<file path="src/rtl/serial_adder_if.sv">
`default_nettype none
// ============================================================================
//  Module      : serial_adder_if
//  Description : Operand/result bundle for serial_adder.
//                master = requester (drives start, A, B, C_in[, sub]),
//                slave  = serial_adder (drives S, C_out, ovf, busy, done).
//  Signals     : start  request, sampled only while the adder is idle
//                A, B   WIDTH-bit operands, C_in carry-in
//                sub    subtract select (only with SERIAL_ADDER_SUB_EN)
//                S      WIDTH-bit sum, C_out carry-out, ovf signed overflow
//                busy   operation in progress, done one-cycle completion pulse
//  Config      : SERIAL_ADDER_SUB_EN adds the sub signal.
//  Revision    : 1.0  initial release
// ============================================================================
interface serial_adder_if #(
    parameter int WIDTH = 8
);
    logic             start;
    logic [WIDTH-1:0] A;
    logic [WIDTH-1:0] B;
    logic             C_in;
`ifdef SERIAL_ADDER_SUB_EN
    logic             sub;
`endif
    logic [WIDTH-1:0] S;
    logic             C_out;
    logic             ovf;
    logic             busy;
    logic             done;

`ifdef SERIAL_ADDER_SUB_EN
    modport master (
        output start, A, B, C_in, sub,
        input  S, C_out, ovf, busy, done
    );
    modport slave (
        input  start, A, B, C_in, sub,
        output S, C_out, ovf, busy, done
    );
`else
    modport master (
        output start, A, B, C_in,
        input  S, C_out, ovf, busy, done
    );
    modport slave (
        input  start, A, B, C_in,
        output S, C_out, ovf, busy, done
    );
`endif
endinterface
`default_nettype wire

</file>
<file path="src/rtl/serial_adder.sv">
`default_nettype none
// ============================================================================
//  Module      : serial_adder
//  Description : Multi-cycle WIDTH-bit adder. Each RUN cycle pushes CHUNK bits
//                of both operands (LSB first) through a CHUNK-bit ripple
//                full-adder chain; the carry is held in a register between
//                cycles. One operation takes NCHUNK = WIDTH/CHUNK RUN cycles
//                followed by a single DONE cycle.
//  Parameters  : WIDTH  operand/sum width (>= 2)
//                CHUNK  bits added per cycle (>= 1, divides WIDTH)
//  Ports       : clk    rising-edge clock
//                rst    synchronous active-high reset
//                bus    serial_adder_if.slave (start/A/B/C_in[/sub] in,
//                       S/C_out/ovf/busy/done out)
//  Config      : SERIAL_ADDER_SUB_EN -- when defined, bus.sub=1 turns the
//                operation into A - B (B inverted, carry-in forced to 1).
//  Revision    : 1.0  initial release
// ============================================================================
module serial_adder #(
    parameter int WIDTH = 8,
    parameter int CHUNK = 1
) (
    input  logic          clk,
    input  logic          rst,
    serial_adder_if.slave bus
);

    localparam int c_nchunk = WIDTH / CHUNK;
    localparam int c_cnt_w  = (c_nchunk > 1) ? $clog2(c_nchunk) : 1;
    localparam logic [c_cnt_w-1:0] c_last = c_cnt_w'(c_nchunk - 1);

    localparam logic [1:0] c_idle = 2'd0;
    localparam logic [1:0] c_run  = 2'd1;
    localparam logic [1:0] c_done = 2'd2;

    logic [1:0]         r_state;
    logic [c_cnt_w-1:0] r_count;
    logic [WIDTH-1:0]   r_op_a;
    logic [WIDTH-1:0]   r_op_b;
    logic               r_carry;
    logic [WIDTH-1:0]   r_s;
    logic               r_c_out;
    logic               r_ovf;

    logic [WIDTH-1:0]   w_b_capt;
    logic               w_cin_capt;
    logic [CHUNK:0]     w_carry;
    logic [CHUNK-1:0]   w_sum_chunk;
    logic [WIDTH-1:0]   w_psum_next;

    // Operand conditioning at capture time: subtraction is A + ~B + 1.
`ifdef SERIAL_ADDER_SUB_EN
    assign w_b_capt   = bus.sub ? ~bus.B : bus.B;
    assign w_cin_capt = bus.sub | bus.C_in;
`else
    assign w_b_capt   = bus.B;
    assign w_cin_capt = bus.C_in;
`endif

    // CHUNK-bit ripple chain fed by the low bits of the shifting operands.
    assign w_carry[0] = r_carry;
    for (genvar i = 0; i < CHUNK; i++) begin : g_fa
        assign w_sum_chunk[i] = r_op_a[i] ^ r_op_b[i] ^ w_carry[i];
        assign w_carry[i+1]   = (r_op_a[i] & r_op_b[i]) |
                                (w_carry[i] & (r_op_a[i] ^ r_op_b[i]));
    end

    // Partial sum: each new chunk enters at the MSB end, so after the last
    // RUN cycle the first chunk has drifted down to bit 0. Only the upper
    // WIDTH-CHUNK bits ever need storing; the final chunk is taken straight
    // from the chain when S is loaded.
    if (CHUNK < WIDTH) begin : g_psum_shift
        logic [WIDTH-CHUNK-1:0] r_psum;

        assign w_psum_next = {w_sum_chunk, r_psum};

        always_ff @(posedge clk) begin
            if (rst) begin
                r_psum <= '0;
            end else if (r_state == c_run) begin
                r_psum <= w_psum_next[WIDTH-1:CHUNK];
            end
        end
    end else begin : g_psum_whole
        assign w_psum_next = w_sum_chunk;
    end

    always_ff @(posedge clk) begin
        if (rst) begin
            r_state <= c_idle;
            r_count <= '0;
            r_op_a  <= '0;
            r_op_b  <= '0;
            r_carry <= 1'b0;
            r_s     <= '0;
            r_c_out <= 1'b0;
            r_ovf   <= 1'b0;
        end else begin
            case (r_state)
                c_idle: begin
                    if (bus.start) begin
                        r_op_a  <= bus.A;
                        r_op_b  <= w_b_capt;
                        r_carry <= w_cin_capt;
                        r_count <= '0;
                        r_state <= c_run;
                    end
                end
                c_run: begin
                    r_op_a  <= r_op_a >> CHUNK;
                    r_op_b  <= r_op_b >> CHUNK;
                    r_carry <= w_carry[CHUNK];
                    r_count <= r_count + c_cnt_w'(1);
                    if (r_count == c_last) begin
                        // The chain is processing the top chunk here, so
                        // w_carry[CHUNK-1] is the carry into the MSB.
                        r_s     <= w_psum_next;
                        r_c_out <= w_carry[CHUNK];
                        r_ovf   <= w_carry[CHUNK-1] ^ w_carry[CHUNK];
                        r_state <= c_done;
                    end
                end
                c_done: begin
                    r_state <= c_idle;
                end
                default: begin
                    r_state <= c_idle;
                end
            endcase
        end
    end

    assign bus.S     = r_s;
    assign bus.C_out = r_c_out;
    assign bus.ovf   = r_ovf;
    assign bus.busy  = (r_state != c_idle);
    assign bus.done  = (r_state == c_done);

endmodule
`default_nettype wire

</file>
<file path="src/flat_wrapper.sv">
// flat-port wrapper written by rule: the top's interface ports become plain ports
module serial_adder_flat 
#(
    parameter int WIDTH = 8,
    parameter int CHUNK = 1
)
  (clk, rst, bus_start, bus_A, bus_B, bus_C_in, bus_S, bus_C_out, bus_ovf, bus_busy, bus_done);
  serial_adder_if #(.WIDTH(WIDTH)) bus_i ();
  input  logic clk;
  input  logic rst;
  input wire logic [$bits(bus_i.start)-1:0] bus_start;
  input wire logic [$bits(bus_i.A)-1:0] bus_A;
  input wire logic [$bits(bus_i.B)-1:0] bus_B;
  input wire logic [$bits(bus_i.C_in)-1:0] bus_C_in;
  output wire logic [$bits(bus_i.S)-1:0] bus_S;
  output wire logic [$bits(bus_i.C_out)-1:0] bus_C_out;
  output wire logic [$bits(bus_i.ovf)-1:0] bus_ovf;
  output wire logic [$bits(bus_i.busy)-1:0] bus_busy;
  output wire logic [$bits(bus_i.done)-1:0] bus_done;
  assign bus_i.start = bus_start;
  assign bus_i.A = bus_A;
  assign bus_i.B = bus_B;
  assign bus_i.C_in = bus_C_in;
  assign bus_S = bus_i.S;
  assign bus_C_out = bus_i.C_out;
  assign bus_ovf = bus_i.ovf;
  assign bus_busy = bus_i.busy;
  assign bus_done = bus_i.done;
  serial_adder #(.WIDTH(WIDTH), .CHUNK(CHUNK)) u_core (.clk(clk), .rst(rst), .bus(bus_i));
endmodule
</file>
<file path="config.mk">
export PLATFORM = asap7
export DESIGN_NAME = serial_adder_flat
export DESIGN_NICKNAME = d
export VERILOG_FILES = /design/src/rtl/serial_adder_if.sv /design/src/rtl/serial_adder.sv /design/src/flat_wrapper.sv
export SDC_FILE = /design/constraint.sdc
export NUM_CORES = 1
export LEC_CHECK = 0
export BUFFER_PORTS_ARGS = -buffer_cell BUFx2_ASAP7_75t_R
export CORE_MARGIN = 1.5
export CORE_UTILIZATION = 49
export CORNER = BC
export CTS_BUF_LIST = BUFx4_ASAP7_75t_R
export CTS_CLUSTER_DIAMETER = 25
export DETAILED_ROUTE_END_ITERATION = 8
export GPL_TIMING_DRIVEN = 0
export PLACE_DENSITY = 0.71
export SYNTH_ARGS = -nofsm -noshare
export SYNTH_HDL_FRONTEND = slang
export SYNTH_SLANG_ARGS = --single-unit
</file>
<file path="constraint.sdc">
# times in ps, capacitances in fF
create_clock -name clk -period 170 [get_ports clk]
set_input_delay 25.5 -clock clk [delete_from_list [all_inputs] [get_ports clk]]
set_output_delay 25.5 -clock clk [all_outputs]
set_load 1 [all_outputs]
</file>
==> metrics.txt <==
pin count of the biggest net entering global routing=13; synth-to-layout area growth=17.52%; dominant cell type by area after synthesis=DFFHQNx1; worst skew pair latency=42 ps; largest cells by area after synthesis=DFFHQNx1, AOI221x1, OA21x2; Non-Filler Instances=267; First-pass DRT Iterations=3; total CTS buffers=5; Distinct cells, synth=26; via count=between 1500 and 2000; # fillers=around 280; Power Total=0.7024 mW; Tmin final=166.4 ps; CP cell instances=BUFx6f > INVx3 > NAND2x1 > BUFx2 > NAND2x1 > AOI221x1; drt total wl=about 460 um; WS Path Type=flip-flop to flip-flop; Reg clk slew, reported paths=around 19 ps; Worst Path Arrival=195 ps; Avg Cell Area, Syn=~0.15 sq um; Overflow after GRT=0; drc violations=0; die width=10.27 um; CP startpoint kind=flip-flop; outcome=finished, final reports clean; crit-path max cell delay=40 ps; Worst Path Required=a little under 200 ps; placed cell count=between 200 and 300; Syn. warnings=1; average wire per standard cell=1.723 um; most frequent cell after synthesis=DFFHQNx1; Clock Root Buffer=BUFx4; Max Fanout on Critical Path=10; die area=105.4 sq um; Synth top area share=43.94%; vias in the first global route=about 1600; clock sink total=39; Final Instance Area=30.41 sq um; slew margin rel.=between 80% and 90%; fin crit share=between 90 and 100%; class of the worst hold path=input port to flip-flop; port bufs=30; Setup WS pre-CTS=between 6 and 7 ps; final worst slack=3.564 ps; Top cell by count, worst path=NAND2x1; CP endpoint kind=flip-flop; Peak Freq=6.008 GHz; Post-CTS Hold Fix Bufs=0; post-detail-place hpwl=345.3 um; Setup-failing EPs final=0; synthesized instance count=~180; Tot GR Track Use=5.530%; core area=50.80 sq um; Buf/Inv on CP=3; Clock Path Buffers=2; RSZ-0062 raised after global routing=yes; synthesized cell area=25.88 sq um; #FFs+latches synth=39; Net Count, Synth=198; Initial Utilization=between 50% and 60%; Worst-Margin Slew=between 40 and 50 ps; first-pass GRT wire length=roughly 770 um; via-per-instance ratio=6.371; P_leak=17.02 nW; ant diodes=0; gp weighted congestion=a little over 0.5; largest delay contributor family on the critical path=buffers and inverters; fin. max-slew vios=0; Max Cap Viol=0; CTS tree=built; share of layout cells above drive strength 1=approximately two fifths; DRT antenna net count=0; CP max stage cell=DFFHQNx1; clk_skew=roughly 3.1 ps; Power Dens Cells=23100 nW/um^2; drt first-iter violations=23; ys flop type=DFFHQNx1; Reg2Reg Setup Slack=4 ps; final hold violations=0; top cells by count, synth=DFFHQNx1, INVx1, NAND2x1, OA21x2, AOI221x1; ys async rst share=0%; nets@finish=235; die height=10.27 um; maximum vdd drop=~0.0048 V; IO Count=32; sequential-to-total area share from yosys stat=43.94%; placed instance area=29.58 sq um; Site Rows=26; htree depth=2
-- layout make-up --
cell class                      count  area, sq um  area share, %
Buffer                             14        1.487          4.890
Timing Repair Buffer               30        2.187          7.191
Inverter                           21       0.9623          3.164
Tap cell                           52        1.516          4.986
Multi-Input combinational cell    103        12.13          39.89
Clock buffer                        6       0.6124          2.013
Sequential cell                    39        11.37          37.39
Clock inverter                      2       0.1458         0.4794
-- routing by layer --
layer  wire length (um)  GRT usage [%]
M7                    0              0
M6                    0              0
M5                   20          2.231
M4                   30          2.195
M3                  216          10.40
M2                  191          12.19
-- flip-flops by register name (all words and copies together) (netlist names) --
signal,count
u_core.bus.S,8
u_core.r_state,2
u_core.r_op_a,8
u_core.r_op_b,8
u_core.r_carry,1
u_core.bus.ovf,1
u_core.r_count,3
u_core.g_psum_shift.r_psum,7
u_core.bus.C_out,1
-- cell families (layout without fill, tap and decap cells) --
group,count (synthesis),after routing,synth area share (%)
compound gates,66,66,33.58
fa+ha+maj,1,1,0.7887
buf+inv,35,73,9.183
xor+xnor,1,1,0.6197
simple gates,35,35,11.89
flops,39,39,43.94
-- power breakdown --
part	switching, mW	internal [mW]
Clock	0.119	0.0907
Combinational	0.0605	0.0511
Sequential	0.0140	0.368
Total	0.193	0.509
-- per-stage QoR --
| stage | util [%] | hold WS, ps | TNS (ps) |
|---|---|---|---|
| finish | 59.87 | 0.1088 | 0 |
| global route | 59.87 | 1.381 | -9.057 |
| CTS | 59.76 | 1.208 | 0 |
| detailed placement | 58.24 | 35.14 | 0 |
| global placement | 58.24 | 34.96 | 0 |
| floorplan | - | 33.75 | 0 |
-- tightest hold or removal path: stages --
cell	delay, ps
BUFx2	11
NAND2x1	8
AOI221x1	11
-- path summary, 6_finish.rpt --
check / depth (start not counted) / to / startpoint
hold reg to reg: 1 / u_core.bus.S[7]$_SDFFE_PP0P_ / u_core.bus.S[7]$_SDFFE_PP0P_
setup reg to reg: 6 / u_core.r_op_b[5]$_SDFFE_PP0P_ / u_core.r_state[0]$_SDFFE_PP0P_
hold / removal: 3 / u_core.r_op_a[2]$_SDFFE_PP0P_ / bus_A[2]
setup / recovery: 6 / u_core.r_op_b[5]$_SDFFE_PP0P_ / u_core.r_state[0]$_SDFFE_PP0P_
-- cell usage in the layout (no fill, tap or decap) --
| master | count |
|---|---|
| DFFHQNx1 | 39 |
| BUFx2 | 38 |
| INVx1 | 19 |
| NAND2x1 | 19 |
| OA21x2 | 19 |
| AOI221x1 | 14 |
| AOI21x1 | 8 |
| AO21x1 | 8 |
| AOI22x1 | 7 |
| OA211x2 | 6 |
| NOR2x1 | 6 |
| BUFx4 | 6 |
| AND3x1 | 4 |
| BUFx6f | 3 |
| AND2x2 | 3 |
| INVx3 | 3 |
| OAI21x1 | 2 |
| INVx2 | 1 |
| BUFx3 | 1 |
| AOI211x1 | 1 |
| BUFx4f | 1 |
| OR3x1 | 1 |
| OR4x1 | 1 |
| OR2x2 | 1 |
| BUFx12f | 1 |
| XOR2x2 | 1 |
| AO22x1 | 1 |
| FAx1 | 1 |
-- what timing repair did --
item	CTS	global route
endpoints found under the hold margin	0	0
setup buffers	0	0
setup endpoints to repair	1	10
resized for setup	1	2
Power figures use the tool's default switching activity.
